===== src/rtl/mips_mem_pkg.sv =====
// Shared types and lane helpers for the CPU memory bus interface.
// Sizes and bus states are enums so the size decode reads as names.
package mips_mem_pkg;

    typedef enum logic [1:0] {
        SIZE_BYTE = 2'b00,
        SIZE_HALF = 2'b01,
        SIZE_WORD = 2'b10,
        SIZE_RSVD = 2'b11
    } size_t;

    typedef enum logic [1:0] {
        IDLE   = 2'b00,
        ACCESS = 2'b01,
        DONE   = 2'b10
    } bus_state_t;

    localparam logic [3:0] BE_NONE    = 4'b0000;
    localparam logic [3:0] BE_BYTE0   = 4'b0001;
    localparam logic [3:0] BE_HALF_LO = 4'b0011;
    localparam logic [3:0] BE_HALF_HI = 4'b1100;
    localparam logic [3:0] BE_WORD    = 4'b1111;

    function automatic logic access_ok(input size_t size, input logic [1:0] off);
        case (size)
            SIZE_BYTE: access_ok = 1'b1;
            SIZE_HALF: access_ok = ~off[0];
            SIZE_WORD: access_ok = (off == 2'b00);
            default:   access_ok = 1'b0;
        endcase
    endfunction

    function automatic logic [3:0] lane_enable(input size_t size, input logic [1:0] off);
        case (size)
            SIZE_BYTE: lane_enable = BE_BYTE0 << off;
            SIZE_HALF: lane_enable = off[1] ? BE_HALF_HI : BE_HALF_LO;
            SIZE_WORD: lane_enable = BE_WORD;
            default:   lane_enable = BE_NONE;
        endcase
    endfunction

    // Stores are replicated so the addressed lanes carry the data whatever the offset.
    function automatic logic [31:0] lane_replicate(input size_t size, input logic [31:0] data);
        case (size)
            SIZE_BYTE: lane_replicate = {4{data[7:0]}};
            SIZE_HALF: lane_replicate = {2{data[15:0]}};
            default:   lane_replicate = data;
        endcase
    endfunction

endpackage


===== src/rtl/mem_load_align.sv =====
// Load data alignment: picks the addressed byte/half lane out of the bus word
// and sign- or zero-extends it; word loads pass straight through.
module mem_load_align
    import mips_mem_pkg::*;
(
    input  logic [31:0] readdata_i,
    input  logic [1:0]  addr_i,
    input  size_t       size_i,
    input  logic        signed_i,
    output logic [31:0] rdata_o
);

    logic [7:0]  lane_byte;
    logic [15:0] lane_half;

    always_comb begin
        lane_byte = readdata_i[7:0];
        case (addr_i)
            2'd0:    lane_byte = readdata_i[7:0];
            2'd1:    lane_byte = readdata_i[15:8];
            2'd2:    lane_byte = readdata_i[23:16];
            default: lane_byte = readdata_i[31:24];
        endcase
        lane_half = addr_i[1] ? readdata_i[31:16] : readdata_i[15:0];

        case (size_i)
            SIZE_BYTE: rdata_o = {{24{signed_i & lane_byte[7]}}, lane_byte};
            SIZE_HALF: rdata_o = {{16{signed_i & lane_half[15]}}, lane_half};
            default:   rdata_o = readdata_i;
        endcase
    end

endmodule


===== src/rtl/mem_bus_interface.sv =====
// CPU single-request to Avalon-style bus bridge with waitrequest, stall
// generation, load alignment and the decoder's instruction register.
//
// state  | meaning
// IDLE   | no access in flight; a request is latched and checked here
// ACCESS | bus strobe held until waitrequest drops or the timeout expires
// DONE   | one cycle with stall released; rdata/mem_error valid
module mem_bus_interface
    import mips_mem_pkg::*;
#(
    parameter int unsigned TIMEOUT_CYCLES = 255,
    parameter logic [31:0] RESET_INSTR    = 32'h0000_0000
) (
    input  logic        clk,
    input  logic        reset,
    input  logic        cpu_read,
    input  logic        cpu_write,
    input  logic [31:0] cpu_addr,
    input  logic [31:0] cpu_wdata,
    input  logic [1:0]  cpu_size,
    input  logic        cpu_signed,
    input  logic        ir_write,
    output logic        stall,
    output logic [31:0] rdata,
    output logic [31:0] instr,
    output logic        mem_error,
    output logic [31:0] address,
    output logic        read,
    output logic        write,
    output logic [3:0]  byteenable,
    output logic [31:0] writedata,
    input  logic [31:0] readdata,
    input  logic        waitrequest
);

    localparam int CNT_W = (TIMEOUT_CYCLES > 1) ? $clog2(TIMEOUT_CYCLES + 1) : 1;
    localparam logic [CNT_W-1:0] TO_VAL = CNT_W'(TIMEOUT_CYCLES);

    bus_state_t       state_q, state_d;
    logic [31:0]      address_q, address_d;
    logic [3:0]       be_q, be_d;
    logic [31:0]      wdata_q, wdata_d;
    logic             read_q, read_d;
    logic             write_q, write_d;
    logic             err_q, err_d;
    logic [31:0]      rdata_q, rdata_d;
    logic [31:0]      instr_q, instr_d;
    logic [CNT_W-1:0] cnt_q, cnt_d;
    logic [1:0]       off_q, off_d;
    size_t            size_q, size_d;
    logic             signed_q, signed_d;
    logic             ir_q, ir_d;
    logic             dual_q, dual_d;

    size_t            req_size;
    logic [31:0]      load_data;

    mem_load_align u_load_align (
        .readdata_i (readdata),
        .addr_i     (off_q),
        .size_i     (size_q),
        .signed_i   (signed_q),
        .rdata_o    (load_data)
    );

    always_comb begin
        state_d   = state_q;
        address_d = address_q;
        be_d      = be_q;
        wdata_d   = wdata_q;
        read_d    = read_q;
        write_d   = write_q;
        err_d     = 1'b0;
        rdata_d   = rdata_q;
        instr_d   = instr_q;
        cnt_d     = cnt_q;
        off_d     = off_q;
        size_d    = size_q;
        signed_d  = signed_q;
        ir_d      = ir_q;
        dual_d    = dual_q;
        req_size  = size_t'(cpu_size);

        case (state_q)
            IDLE: begin
                if (cpu_read | cpu_write) begin
                    address_d = {cpu_addr[31:2], 2'b00};
                    wdata_d   = lane_replicate(req_size, cpu_wdata);
                    off_d     = cpu_addr[1:0];
                    size_d    = req_size;
                    signed_d  = cpu_signed;
                    ir_d      = ir_write;
                    dual_d    = cpu_read & cpu_write;
                    cnt_d     = '0;
                    if (access_ok(req_size, cpu_addr[1:0])) begin
                        be_d    = lane_enable(req_size, cpu_addr[1:0]);
                        read_d  = cpu_read;
                        write_d = ~cpu_read;
                        state_d = ACCESS;
                    end else begin
                        be_d    = BE_NONE;
                        err_d   = 1'b1;
                        rdata_d = '0;
                        state_d = DONE;
                    end
                end
            end
            ACCESS: begin
                if (waitrequest) begin
                    cnt_d = cnt_q + CNT_W'(1);
                    if ((TIMEOUT_CYCLES != 0) && (cnt_d == TO_VAL)) begin
                        read_d  = 1'b0;
                        write_d = 1'b0;
                        err_d   = 1'b1;
                        rdata_d = '0;
                        state_d = DONE;
                    end
                end else begin
                    if (read_q) begin
                        rdata_d = load_data;
                        if (ir_q) begin
                            instr_d = load_data;
                        end
                    end
                    read_d  = 1'b0;
                    write_d = 1'b0;
                    err_d   = dual_q;
                    state_d = DONE;
                end
            end
            DONE:    state_d = IDLE;
            default: state_d = IDLE;
        endcase
    end

    always_ff @(posedge clk) begin
        if (reset) begin
            state_q   <= IDLE;
            address_q <= '0;
            be_q      <= BE_NONE;
            wdata_q   <= '0;
            read_q    <= 1'b0;
            write_q   <= 1'b0;
            err_q     <= 1'b0;
            rdata_q   <= '0;
            instr_q   <= RESET_INSTR;
            cnt_q     <= '0;
            off_q     <= 2'b00;
            size_q    <= SIZE_BYTE;
            signed_q  <= 1'b0;
            ir_q      <= 1'b0;
            dual_q    <= 1'b0;
        end else begin
            state_q   <= state_d;
            address_q <= address_d;
            be_q      <= be_d;
            wdata_q   <= wdata_d;
            read_q    <= read_d;
            write_q   <= write_d;
            err_q     <= err_d;
            rdata_q   <= rdata_d;
            instr_q   <= instr_d;
            cnt_q     <= cnt_d;
            off_q     <= off_d;
            size_q    <= size_d;
            signed_q  <= signed_d;
            ir_q      <= ir_d;
            dual_q    <= dual_d;
        end
    end

    assign stall      = (cpu_read | cpu_write) && (state_q != DONE);
    assign rdata      = rdata_q;
    assign instr      = instr_q;
    assign mem_error  = err_q;
    assign address    = address_q;
    assign read       = read_q;
    assign write      = write_q;
    assign byteenable = be_q;
    assign writedata  = wdata_q;

endmodule


===== config.mk =====
export PLATFORM = ihp-sg13g2
export DESIGN_NAME = mem_bus_interface
export DESIGN_NICKNAME = d
export VERILOG_FILES = /design/src/rtl/mips_mem_pkg.sv /design/src/rtl/mem_load_align.sv /design/src/rtl/mem_bus_interface.sv
export SDC_FILE = /design/constraint.sdc
export NUM_CORES = 1
export LEC_CHECK = 0
export ABC_AREA = 1
export BUFFER_PORTS_ARGS = -buffer_cell sg13g2_buf_2
export CAP_MARGIN = 20
export CORE_UTILIZATION = 55
export CTS_CLUSTER_DIAMETER = 200
export DETAILED_ROUTE_END_ITERATION = 7
export PLACE_DENSITY = 0.95
export SLEW_MARGIN = 20
export SYNTH_ARGS = -nofsm -noshare
export SYNTH_HDL_FRONTEND = slang
export SYNTH_HIERARCHICAL = 1
export SYNTH_SLANG_ARGS = --single-unit

===== constraint.sdc =====
create_clock -name clk -period 2.93 [get_ports clk]
set_input_delay 0.293 -clock clk [delete_from_list [all_inputs] [get_ports clk]]
set_output_delay 0.293 -clock clk [all_outputs]
set_load 0.01 [all_outputs]

==> results of run 1 <==
-- worst min-delay path, cell delays in order --
cell,delay (ns)
buf_2,0.06
inv_1,0.03
o21ai_1,0.05
-- layout by cell type, fill, tap and decap left out, types with 2 or more instances in the layout --
master / instances
inv_4: 3
nand2b_1: 2
o21ai_1: 115
nor2b_1: 24
buf_16: 16
tiehi: 150
inv_2: 3
buf_8: 33
buf_1: 81
nor3_1: 7
a21oi_1: 69
nand2_1: 218
nand3_1: 46
dfrbpq_1: 150
inv_1: 115
nor2_2: 29
nor2_1: 64
nand4_1: 29
and2_1: 2
nand2_2: 15
a22oi_1: 15
tielo: 2
buf_2: 238
-- state kept, by name, summed over array words and instances, names as in the netlist --
name / cells
rdata: 32
address: 30
signed_q: 1
writedata: 32
off_q: 2
instr: 32
size_q: 2
mem_error: 1
ir_q: 1
cnt_q: 8
read: 1
dual_q: 1
write: 1
state_q: 2
byteenable: 4
-- cell families (layout without fill, tap and decap cells) --
logic type      after synthesis  after routing  share of synthesized area
flops                       150            150                     0.5158
simple gates                440            440                     0.2547
buf+inv                     175            490                    0.09794
compound gates              200            200                     0.1295
xor+xnor                      1              1                   0.001019
other cells                   2            152                   0.001019
-- per-layer routing --
layer	part of all wire	track usage	wire length (um)
Metal4	0.066	0.007045	2344
Metal2	0.49	0.3073	17290
Metal3	0.44	0.1915	15830
Metal5	0.0042	0	149
-- synth_stat cells --
library cell / instances / area share
inv_8: 1 / 0.0013
tiehi: 1 / 0.00051
nor3_2: 1 / 0.0011
nor3_1: 7 / 0.0045
tielo: 1 / 0.00051
nor2_1: 64 / 0.033
xnor2_1: 1 / 0.0010
a21oi_1: 69 / 0.044
buf_1: 32 / 0.016
and3_1: 1 / 0.00089
nand4_1: 29 / 0.022
inv_2: 3 / 0.0015
nor4_1: 1 / 0.00076
nor2_2: 29 / 0.022
nor2b_1: 24 / 0.015
and2_1: 2 / 0.0013
nand2b_1: 2 / 0.0013
buf_8: 7 / 0.012
a21o_1: 1 / 0.00089
nand2_1: 218 / 0.11
a22oi_1: 15 / 0.011
inv_4: 3 / 0.0023
buf_16: 3 / 0.0096
nor2b_2: 1 / 0.00089
o21ai_1: 115 / 0.073
inv_1: 105 / 0.040
nand3_1: 46 / 0.029
nand2_2: 15 / 0.011
buf_2: 16 / 0.010
buf_4: 5 / 0.0051
dfrbpq_1: 150 / 0.52
-- per-stage QoR --
| stage | setup WS [ns] | hold slack, ns | instances | power, W |
|---|---|---|---|---|
| 6_report | 1.153 | 0.1000 | 1433 | 0.006358 |
| 5_1_grt | 1.016 | 0.07350 | 1433 | 0.006571 |
| 4_1_cts | 1.199 | 0.06914 | 1433 | 0.006366 |
| 3_5_place_dp | 0.9899 | 0.2795 | 1374 | 0.004023 |
| 3_3_place_gp | 1.066 | 0.2741 | 1374 | 0.003992 |
| 2_1_floorplan | 1.629 | 0.2680 | 1118 | 0.003716 |
-- power breakdown --
group	internal (W)	switching, W	total [W]
clock network	0.00163	0.000709	0.00234
logic	0.000335	0.000544	0.000879
registers	0.00305	0.0000892	0.00314
total	0.00501	0.00134	0.00636
-- cell type report --
type,count,area (sq um),share of cell area
clock buffers,49,1504,0.07963
clock inverters,10,54.43,0.002882
inverters,112,644.1,0.03410
multi-input cells,641,5489,0.2906
flip-flops and latches,150,7348,0.3890
tie cells,152,1103,0.05840
repair buffers,319,2747,0.1454
-- final timing paths --
kind                      from          end  slack [ns]  depth (start not counted)
setup / recovery      cnt_q[0]    rdata[13]        1.15                         12
hold / removal    cpu_addr[11]  address[11]         0.1                          3
setup reg to reg      cnt_q[0]    rdata[13]        1.15                         12
hold reg to reg    address[22]  address[22]        0.29                          2
==> results.tsv, run 1 <==
stage	metric	value	unit
drt	antenna_left	0	
layout	drive_gt1_frac	0.2373	
global_routing	grt_antenna_before_repair	0	
sta	hold_violations	0	
placement	numPortBuffers	238	
sta	min_period_over_period	0.6064	
layout	fin_util	0.7422	
clock_tree	cts_tree	built	
job	cap_viol_max_count	0	
floorplanning	rows	42	
layout	area_delta_synth_final	32.59	%
drt	viasPerCell	5.498	
setup_path	crit_path_top_delay_cell	buf_1	
setup_path	worstPathMaxFanout	8	
clock_tree	ctsRootBufferMaster	buf_8	
floorplanning	ios	241	
sta	drv_slew	0	
global_routing	grt_pass1_vias	7687	
sta	slew_headroom	0.8521	
clock_tree	cts_buffers	49	
clock_tree	clock_sinks	150	
drt	firstDrtPassIters	5	
sta	drv_fanout	1	
logic_synthesis	yosys_warnings	4	
worst_hold_path	min_path_type	primary input to register	
placement	place_congestion	0.6318	
layout	final_cell_area	18890	sq um
setup_path	critPathMostFrequentCell	nand2_2	
drt	vias	7879	
global_routing	grt_overflow	0	
floorplanning	initial_utilization	0.5597	
pwr	leakage	549.4	nW
pwr	p_per_area	336.6	nW/um^2
sta	setup_viol	0	
logic_synthesis	ys_seq_area_frac	0.5158	
setup_path	critical_path_required	3.17	ns
setup_path	end_kind	register	
clock_tree	postCtsSetupBuffers	0	
layout	layout.nets	1530	
drt	avgRoutedWirePerCell	24.85	um
logic_synthesis	synth_seq_cells	150	
drt	drcViolationCount	0	
logic_synthesis	synth.avg_cell_area	14.72	sq um
setup_path	critPathMaxStageDelay	0.26	ns
setup_path	cp_cell_sequence	nand2_2 > nor2_2 > xnor2_1 > nor2b_1 > nand2_1 > nand2_2 > nand2_2 > nor2b_2 > buf_1 > buf_1 > nor2_2 > nor2_1	
global_routing	grt_pass1_wl	54060	um
drt	drt_iter0_markers	518	
layout	nFillCells	1110	
sta	tightest_slew	0.3709	ns
pwr	ir_worst_vdd	0.007731	V
floorplanning	nWellTaps	0	
setup_path	crit_type	register to register	
setup_path	worstPathBufferInverterCount	2	
logic_synthesis	synth_cell_types	31	
clock_tree	h-tree-depth	5	
sta	fin_crit	1.777	ns
sta	setup_tns	0	ns
global_routing	grt_use_total	0.1231	
setup_path	arrival	2.02	ns
outcome	status	complete, but fails checks	
logic_synthesis	syn-cell-area	14250	sq um
placement	dpl_cell_area	17330	sq um
layout	antenna_cells	0	
global_routing	grt_start_max_net_pins	17	
clock_tree	clk_latency	0.37	ns
clock_tree	postCtsHoldBufs	0	
clock_tree	cts-resized-gates	0	
sta	fin_skew	0.004109	ns
sta	rsz0062_at_grt	no	
floorplanning	die_h	195.9	um
sta	max_freq	0.5629	GHz
setup_path	worstSetupStartpointType	register	
placement	dpl.hpwl	28630	um
logic_synthesis	synthCells	968	
setup_path	critical_path.top_delay_family	simple AND/OR/NAND/NOR gates	
floorplanning	die_x	195.9	um
floorplanning	core_area	25450	sq um
drt	drt-total-wl	35610	um
outcome	violations	fanout limit	
floorplanning	die_area	38390	sq um
clock_tree	cts.path.max_buffers	3	
clock_tree	clkTransAtPathRegs	0.03	ns
(Power assumes the default switching activity.)
==> run 2, diff against run 1 <==
--- a/config.mk
+++ b/config.mk
@@ -5,13 +5,13 @@
 export SDC_FILE = /design/constraint.sdc
 export NUM_CORES = 1
 export LEC_CHECK = 0
-export ABC_AREA = 1
+export ABC_AREA = 0
 export BUFFER_PORTS_ARGS = -buffer_cell sg13g2_buf_2
 export CAP_MARGIN = 20
-export CORE_UTILIZATION = 55
+export CORE_UTILIZATION = 54
 export CTS_CLUSTER_DIAMETER = 200
 export DETAILED_ROUTE_END_ITERATION = 7
-export PLACE_DENSITY = 0.95
+export PLACE_DENSITY = 0.94
 export SLEW_MARGIN = 20
 export SYNTH_ARGS = -nofsm -noshare
 export SYNTH_HDL_FRONTEND = slang
==> constraint.sdc (replaced) <==
create_clock -name clk -period 1.8 [get_ports clk]
set_input_delay 0.18 -clock clk [delete_from_list [all_inputs] [get_ports clk]]
set_output_delay 0.18 -clock clk [all_outputs]
set_load 0.01 [all_outputs]
==> run 2 against run 1 <==
Effect of this change:
- the flow still finishes with violations (fanout limit)
- critical path depth decreased by 5
- hold slack lost 0.084 ns
- final area rose by 4.0%
- global-route usage increased by 0.24 points
- largest power group unchanged
- clock-buffer cell count stayed put
- register-to-register slack worse by 0.87 ns
- via count down 1.5%
- non-clock buffer count is 52 higher
- die area up 1.9%
- final cell count fell by 2.9%
==> results.tsv, run 2 <==
stage	metric	value	unit	change
sta	min_period_over_period	0.8413		+0.2349
layout	drive_gt1_frac	0.2229		-0.01440
floorplanning	ios	241		unchanged
sta	fin_crit	1.514	ns	-0.2624 ns
drt	drt_iter0_markers	551		+6.4%
logic_synthesis	synth_top_flop_cell	dfrbpq_1		
clock_tree	cts_tree	built		
sta	rsz0062_at_grt	no		
clock_tree	ctsRootBufferMaster	buf_8		
setup_path	critical_path_required	2.05	ns	-1.12 ns
logic_synthesis	syn-cell-area	14310	sq um	+0.45%
pwr	combPwrFrac	0.114		-0.024
logic_synthesis	yosys.area.top_type_share	0.5135		-0.002285
clock_tree	postCtsSetupBuffers	0		unchanged
drt	viasPerCell	5.578		+1.5%
floorplanning	initial_utilization	0.5556		-0.004159
logic_synthesis	yosysMostFrequentCell	nand2_1		
pwr	p_clk_frac	0.392		+0.025
sta	setup_viol	0		unchanged
layout	antenna_cells	0		unchanged
setup_path	timing.rr.start	cnt_q[4]		
sta	fin_skew	0.004360	ns	+0.0002506 ns
layout	nFillCells	1024		-7.7%
drt	antenna_left	0		unchanged
global_routing	grt_pass1_vias	7888		+2.6%
pwr	swShare	0.1928		-0.01832
worst_hold_path	min_path_type	primary input to register		
sta	max_freq	0.6604	GHz	+17%
sta	drv_slew	0		unchanged
clock_tree	cts.path.max_buffers	3		unchanged
setup_path	arrival	1.76	ns	-0.26 ns
logic_synthesis	synthTopCellsByCount	199 x nand2_1, 150 x dfrbpq_1, 109 x a21oi_1		
outcome	status	complete, but fails checks		
logic_synthesis	yosysTopAreaCell	dfrbpq_1		
global_routing	grt_antenna_before_repair	0		unchanged
worst_hold_path	hold_start	cpu_write		
layout	area_delta_synth_final	37.29	%	
clock_tree	cts_buffers	49		unchanged
drt	drcViolationCount	0		unchanged
drt	vias	7759		-1.5%
job	cap_viol_max_count	0		unchanged
pwr	p_per_area	495.6	nW/um^2	+47%
sta	hold_violations	0		unchanged
drt	wl_metal3	16240	um	+2.6%
logic_synthesis	synth.avg_cell_area	16.15	sq um	+9.7%
layout	final_cells	1391		-2.9%
setup_path	cp_cell_sequence	nand4_1 > nor4_2 > o21ai_1 > nor2_2 > buf_4 > buf_2 > mux2_2		
pwr	p_int	0.007858	W	+57%
sta	tightest_slew	0.3405	ns	-0.03036 ns
placement	placed_cells	1299		-5.5%
placement	dpl.hpwl	27810	um	-2.9%
logic_synthesis	synthCells	886		-8.5%
floorplanning	rows	42		unchanged
setup_path	crit_path_top_delay_cell	dfrbpq_1		
layout	layout_commonest_cell	buf_2		
drt	drt-total-wl	37130	um	+4.3%
drt	avgRoutedWirePerCell	26.69	um	+7.4%
setup_path	critPathMaxStageDelay	0.22	ns	-0.04 ns
clock_tree	clock_sinks	150		unchanged
floorplanning	die_x	197.8	um	+0.94%
floorplanning	die_area	39120	sq um	+1.9%
global_routing	grt_overflow	0		unchanged
setup_path	ff2ff_setup_slack	0.29	ns	-0.87 ns
layout	layout_common_cells	240 x buf_2, 199 x nand2_1, 150 x dfrbpq_1, 150 x tiehi, 109 x a21oi_1		
logic_synthesis	synth_seq_cells	150		unchanged
pwr	p_switching	0.001877	W	+40%
clock_tree	h-tree-depth	5		unchanged
global_routing	grt_start_max_net_pins	17		unchanged
clock_tree	clkTransAtPathRegs	0.03	ns	about the same
drt	firstDrtPassIters	5		unchanged
pwr	seqPwrFrac	0.494		about the same
global_routing	grt_use_total	0.1255		+0.002399
logic_synthesis	ys_seq_area_frac	0.5135		-0.002285
floorplanning	nWellTaps	0		unchanged
outcome	violations	fanout limit		
logic_synthesis	synth_cell_types	37		+19%
pwr	ir_worst_vdd	0.007231	V	-6.5%
sta	setup_tns	0	ns	unchanged
global_routing	grt_pass1_wl	56200	um	+4.0%
logic_synthesis	yosys_warnings	4		unchanged
floorplanning	die_h	197.8	um	+0.94%
setup_path	worst_setup_path_startpoint	cnt_q[4]		
drt	metal4_length	1901	um	-19%
layout	layout.nets	1488		-2.7%
placement	place_congestion	0.5846		-7.5%
setup_path	worstSetupStartpointType	register		
setup_path	crit_type	register to register		
sta	drv_fanout	1		unchanged
sta	slew_headroom	0.8642		+0.01211
placement	numPortBuffers	238		unchanged
logic_synthesis	synthTopCellsByArea	dfrbpq_1 51%, nand2_1 10%, a21oi_1 6.9%, mux2_1 6.5%, nor2b_1 3.7%		
clock_tree	clk_latency	0.37	ns	about the same
pwr	leakage	543.5	nW	-1.1%
setup_path	end_kind	register		
floorplanning	core_area	25760	sq um	+1.2%
setup_path	worstPathMaxFanout	8		unchanged
drt	wl_metal2	18960	um	+9.7%
-- run 2: cell types whose count changed after synthesis, sizes merged, moves of 34 or more --
cell   previous run  this run
and2              2        36
nor2             93        50
inv             112        23
nand2           233       199
a21oi            69       119
mux2              0        54
nand3            46         6
o21ai           115        24
nor2b            25        59
-- run 2: layout make-up --
class                           count  area [sq um]  area share
Timing Repair Buffer              371          3451      0.1757
Multi-Input combinational cell    636          6060      0.3085
Sequential cell                   150          7348      0.3740
Clock inverter                     10         54.43    0.002771
Tie cell                          152          1103     0.05615
Clock buffer                       49          1504     0.07656
Inverter                           23         125.2    0.006372
-- run 2: kinds of logic (layout without fill, tap and decap cells) --
| kind of cell | Yosys count | after routing | share of synthesized area |
|---|---|---|---|
| AOI/OAI and AO/OA | 178 | 178 | 0.1236 |
| DFF | 150 | 150 | 0.5135 |
| and+or+nand+nor | 398 | 398 | 0.2249 |
| muxes | 54 | 54 | 0.06885 |
| buffers and inverters | 98 | 453 | 0.06200 |
| xor gates and xnor gates | 6 | 6 | 0.006086 |
| other | 2 | 152 | 0.001014 |
-- run 2: timing repair --
action	4_1_cts	5_1_grt
hold endpoints to repair	33	0
hold buffers	33	0
gates resized for setup	0	0
-- run 2: power groups by stage --
stage	clock [W]	sequential, W	combinational, W
6_report	0.00382	0.00481	0.00111
5_1_grt	0.00399	0.00482	0.00120
3_3_place_gp	0	0.00484	0.000984
2_1_floorplan	0	0.00485	0.000651
4_1_cts	0.00383	0.00481	0.00106
3_5_place_dp	0	0.00484	0.00101
-- run 2: per-stage QoR --
stage	hold slack (ns)	utilization	power [W]	worst slack [ns]	instance area, sq um
after global routing	0.008472	0.7628	0.01001	0.1487	19650
after floorplan	0.2774	-	0.005503	0.6255	15400
after CTS	0.0002361	0.7628	0.009705	0.2902	19650
after detailed placement	0.2894	0.6813	0.005856	0.3004	17550
final	0.01595	0.7628	0.009736	0.2857	19650
after global placement	0.2852	0.6813	0.005821	0.3722	17550
-- run 2: final timing paths --
check,to,cells past startpoint
worst max-delay path,rdata[2],7
worst min-delay path,dual_q,3
worst max register to register,rdata[2],7
worst min register to register,address[7],2
-- run 2: critical path: cells and delay by family, from the launching register on --
family	cells	cell delay [ns]
and+or+nand+nor	3	0.51
buffers and inverters	2	0.32
DFF	1	0.22
muxes	1	0.20
AOI/OAI and AO/OA	1	0.15
-- run 2: metal layers --
metal / global-route usage / share of wire
Metal4: 0.006918 / 0.051
Metal3: 0.1907 / 0.44
Metal5: 0 / 0.00078
Metal2: 0.3188 / 0.51
==> run 3, diff against run 2 <==
==> constraint.sdc (replaced) <==
create_clock -name clk -period 1.4 [get_ports clk]
set_input_delay 0.14 -clock clk [delete_from_list [all_inputs] [get_ports clk]]
set_output_delay 0.14 -clock clk [all_outputs]
set_load 0.01 [all_outputs]
==> run 3 against run 2 <==
Effect of this change:
- routed wire length up 8.2%
- clock-buffer cell count did not move
- highest routed layer unchanged
- the run still ends with fanout limit unresolved
- critical endpoint is now rdata[18]
- worst setup slack got worse by 0.23 ns
- die area did not move
- register-to-register slack got worse by 0.23 ns
- critical path depth unchanged
- non-clock buffer count is 22 higher
- final cell count up 1.6%
- global-route usage is 1.1 points higher
==> results.tsv, run 3 (same netlist as run 2, synthesis figures left out) <==
stage	metric	value	unit	change
setup_path	worst_setup_path_startpoint	cnt_q[5]		
setup_path	r2r_end	rdata[18]		
clock_tree	h-tree-depth	5		unchanged
floorplanning	nWellTaps	0		unchanged
layout	layout_commonest_cell	buf_2		
sta	slew_headroom	0.8354		-0.02885
sta	drv_slew	0		unchanged
clock_tree	cts.path.max_buffers	3		unchanged
sta	setup_viol	0		unchanged
floorplanning	die_area	39120	sq um	unchanged
placement	dpl.hpwl	29020	um	+4.4%
outcome	status	complete, but fails checks		
layout	layout.nets	1510		+1.5%
global_routing	grt_antenna_before_repair	0		unchanged
drt	avgRoutedWirePerCell	28.42	um	+6.5%
placement	place_congestion	0.5892		+0.79%
floorplanning	die_h	197.8	um	unchanged
drt	drt-total-wl	40160	um	+8.2%
global_routing	grt_use_total	0.1361		+0.01062
pwr	p_switching	0.002469	W	+32%
pwr	ir_worst_vdd	0.008121	V	+12%
drt	vias	8315		+7.2%
pwr	leakage	541.5	nW	-0.38%
floorplanning	ios	241		unchanged
sta	fin_crit	1.342	ns	-0.1722 ns
layout	layout_common_cells	252 x buf_2, 199 x nand2_1, 150 x tiehi		
pwr	p_clk_frac	0.390		-0.002
drt	drcViolationCount	0		unchanged
floorplanning	initial_utilization	0.5556		unchanged
layout	antenna_cells	0		unchanged
worst_hold_path	hold_path_end	write		
setup_path	timing.rr.start	cnt_q[5]		
sta	layout_setup_ws	0.05796	ns	-0.2278 ns
sta	fin_skew	0.005674	ns	+0.001315 ns
worst_hold_path	whs_path_depth	3		unchanged
sta	min_period_over_period	0.9586		+0.1173
pwr	seqPwrFrac	0.491		-0.003
placement	numPortBuffers	238		unchanged
setup_path	crit_type	register to register		
layout	drive_gt1_frac	0.2343		+0.01139
sta	drv_fanout	1		unchanged
clock_tree	clock_sinks	150		unchanged
clock_tree	cts_tree	built		
clock_tree	ctsRootBufferMaster	buf_8		
clock_tree	clkTransAtPathRegs	0.03	ns	about the same
setup_path	reg2regPathDepth	7		unchanged
clock_tree	cts_buffers	49		unchanged
global_routing	grt_overflow	0		unchanged
pwr	p_int	0.01014	W	+29%
floorplanning	core_area	25760	sq um	unchanged
sta	tightest_slew	0.4128	ns	+0.07234 ns
global_routing	grt_start_max_net_pins	17		unchanged
outcome	violations	fanout limit		
floorplanning	die_x	197.8	um	unchanged
pwr	p_per_area	632.1	nW/um^2	+28%
pwr	swShare	0.1958		+0.002924
drt	viasPerCell	5.885		+5.5%
sta	hold_violations	0		unchanged
sta	rsz0062_at_grt	no		
drt	drt_iter0_markers	764		+39%
worst_hold_path	hold_start	cpu_read		
global_routing	grt_pass1_wl	60910	um	+8.4%
placement	post-place-ws	-0.02105	ns	-0.3214 ns
drt	firstDrtPassIters	5		unchanged
setup_path	ff2ff_setup_slack	0.06	ns	-0.23 ns
clock_tree	clk_latency	0.37	ns	about the same
setup_path	worstSetupStartpointType	register		
worst_hold_path	min_path_type	primary input to register		
setup_path	arrival	1.59	ns	-0.17 ns
sta	max_freq	0.7451	GHz	+13%
setup_path	end_kind	register		
floorplanning	rows	42		unchanged
pwr	combPwrFrac	0.119		+0.005
setup_path	critical_path_required	1.64	ns	-0.41 ns
sta	setup_tns	0	ns	unchanged
drt	antenna_left	0		unchanged
setup_path	worstPathMaxFanout	8		unchanged
global_routing	grt_pass1_vias	8287		+5.1%
job	cap_viol_max_count	0		unchanged
layout	area_delta_synth_final	39.47	%	
-- run 3: through the flow --
stage,utilization,cell area [sq um],hold WS (ns),power (W),std cells
after CTS,0.7730,19910,0.007887,0.01254,1411
final,0.7749,19960,0.04220,0.01261,1413
after floorplan,-,15400,0.2458,0.007075,1036
after global placement,0.6853,17650,0.2842,0.007500,1309
after global routing,0.7749,19960,0.02596,0.01296,1413
after detailed placement,0.6853,17650,0.2897,0.007554,1309
-- run 3: worst max-delay path by stage --
stage / endpoint / slack (ns) / cells after the start
floorplan: rdata[21] / 0.23 / 8
global placement: rdata[2] / 0.10 / 7
detailed placement: rdata[2] / -0.02 / 7
CTS: rdata[18] / 0.01 / 7
global route: rdata[18] / 0.006 / 7
finish: rdata[18] / 0.06 / 7
-- run 3: cell type report --
class / instances / area, sq um
repair buffers: 393 / 3752
tie cells: 152 / 1103
inverters: 23 / 125.2
fillers: 953 / 5799
clock buffers: 49 / 1504
clock inverters: 10 / 54.43
flip-flops and latches: 150 / 7356
multi-input cells: 636 / 6064
-- run 3: critical path, cell delays in order, from the launching register on --
cell      delay, ns
dfrbpq_1       0.21
nand4_1        0.19
nor4_2         0.16
o21ai_1        0.13
nor2_2         0.11
buf_8          0.11
buf_4          0.13
mux2_1         0.18
-- run 3: repair_timing --
item / CTS / global route
hold buffers: 41 / 1
hold endpoints to repair: 40 / 1
gates resized for setup: 3 / 9
setup buffers: 2 / 1
endpoints found under the setup margin: 20 / 51
pin swaps: 3 / 3
-- run 3: power by group through the flow --
stage               logic [W]  registers [W]  clock network, W
floorplan            0.000837        0.00624                 0
global placement      0.00128        0.00622                 0
detailed placement    0.00132        0.00623                 0
CTS                   0.00143        0.00618           0.00493
global route          0.00162        0.00621           0.00514
finish                0.00150        0.00619           0.00492
-- run 3: per-layer routing --
metal   wire length (um)  share of wire  up-vias  track usage
Metal1                 -              -     3956            -
Metal2             19840           0.49     3811       0.3504
Metal3             16930           0.42      534       0.2000
Metal4              3316          0.083       14      0.01157
Metal5                75         0.0019        -            0
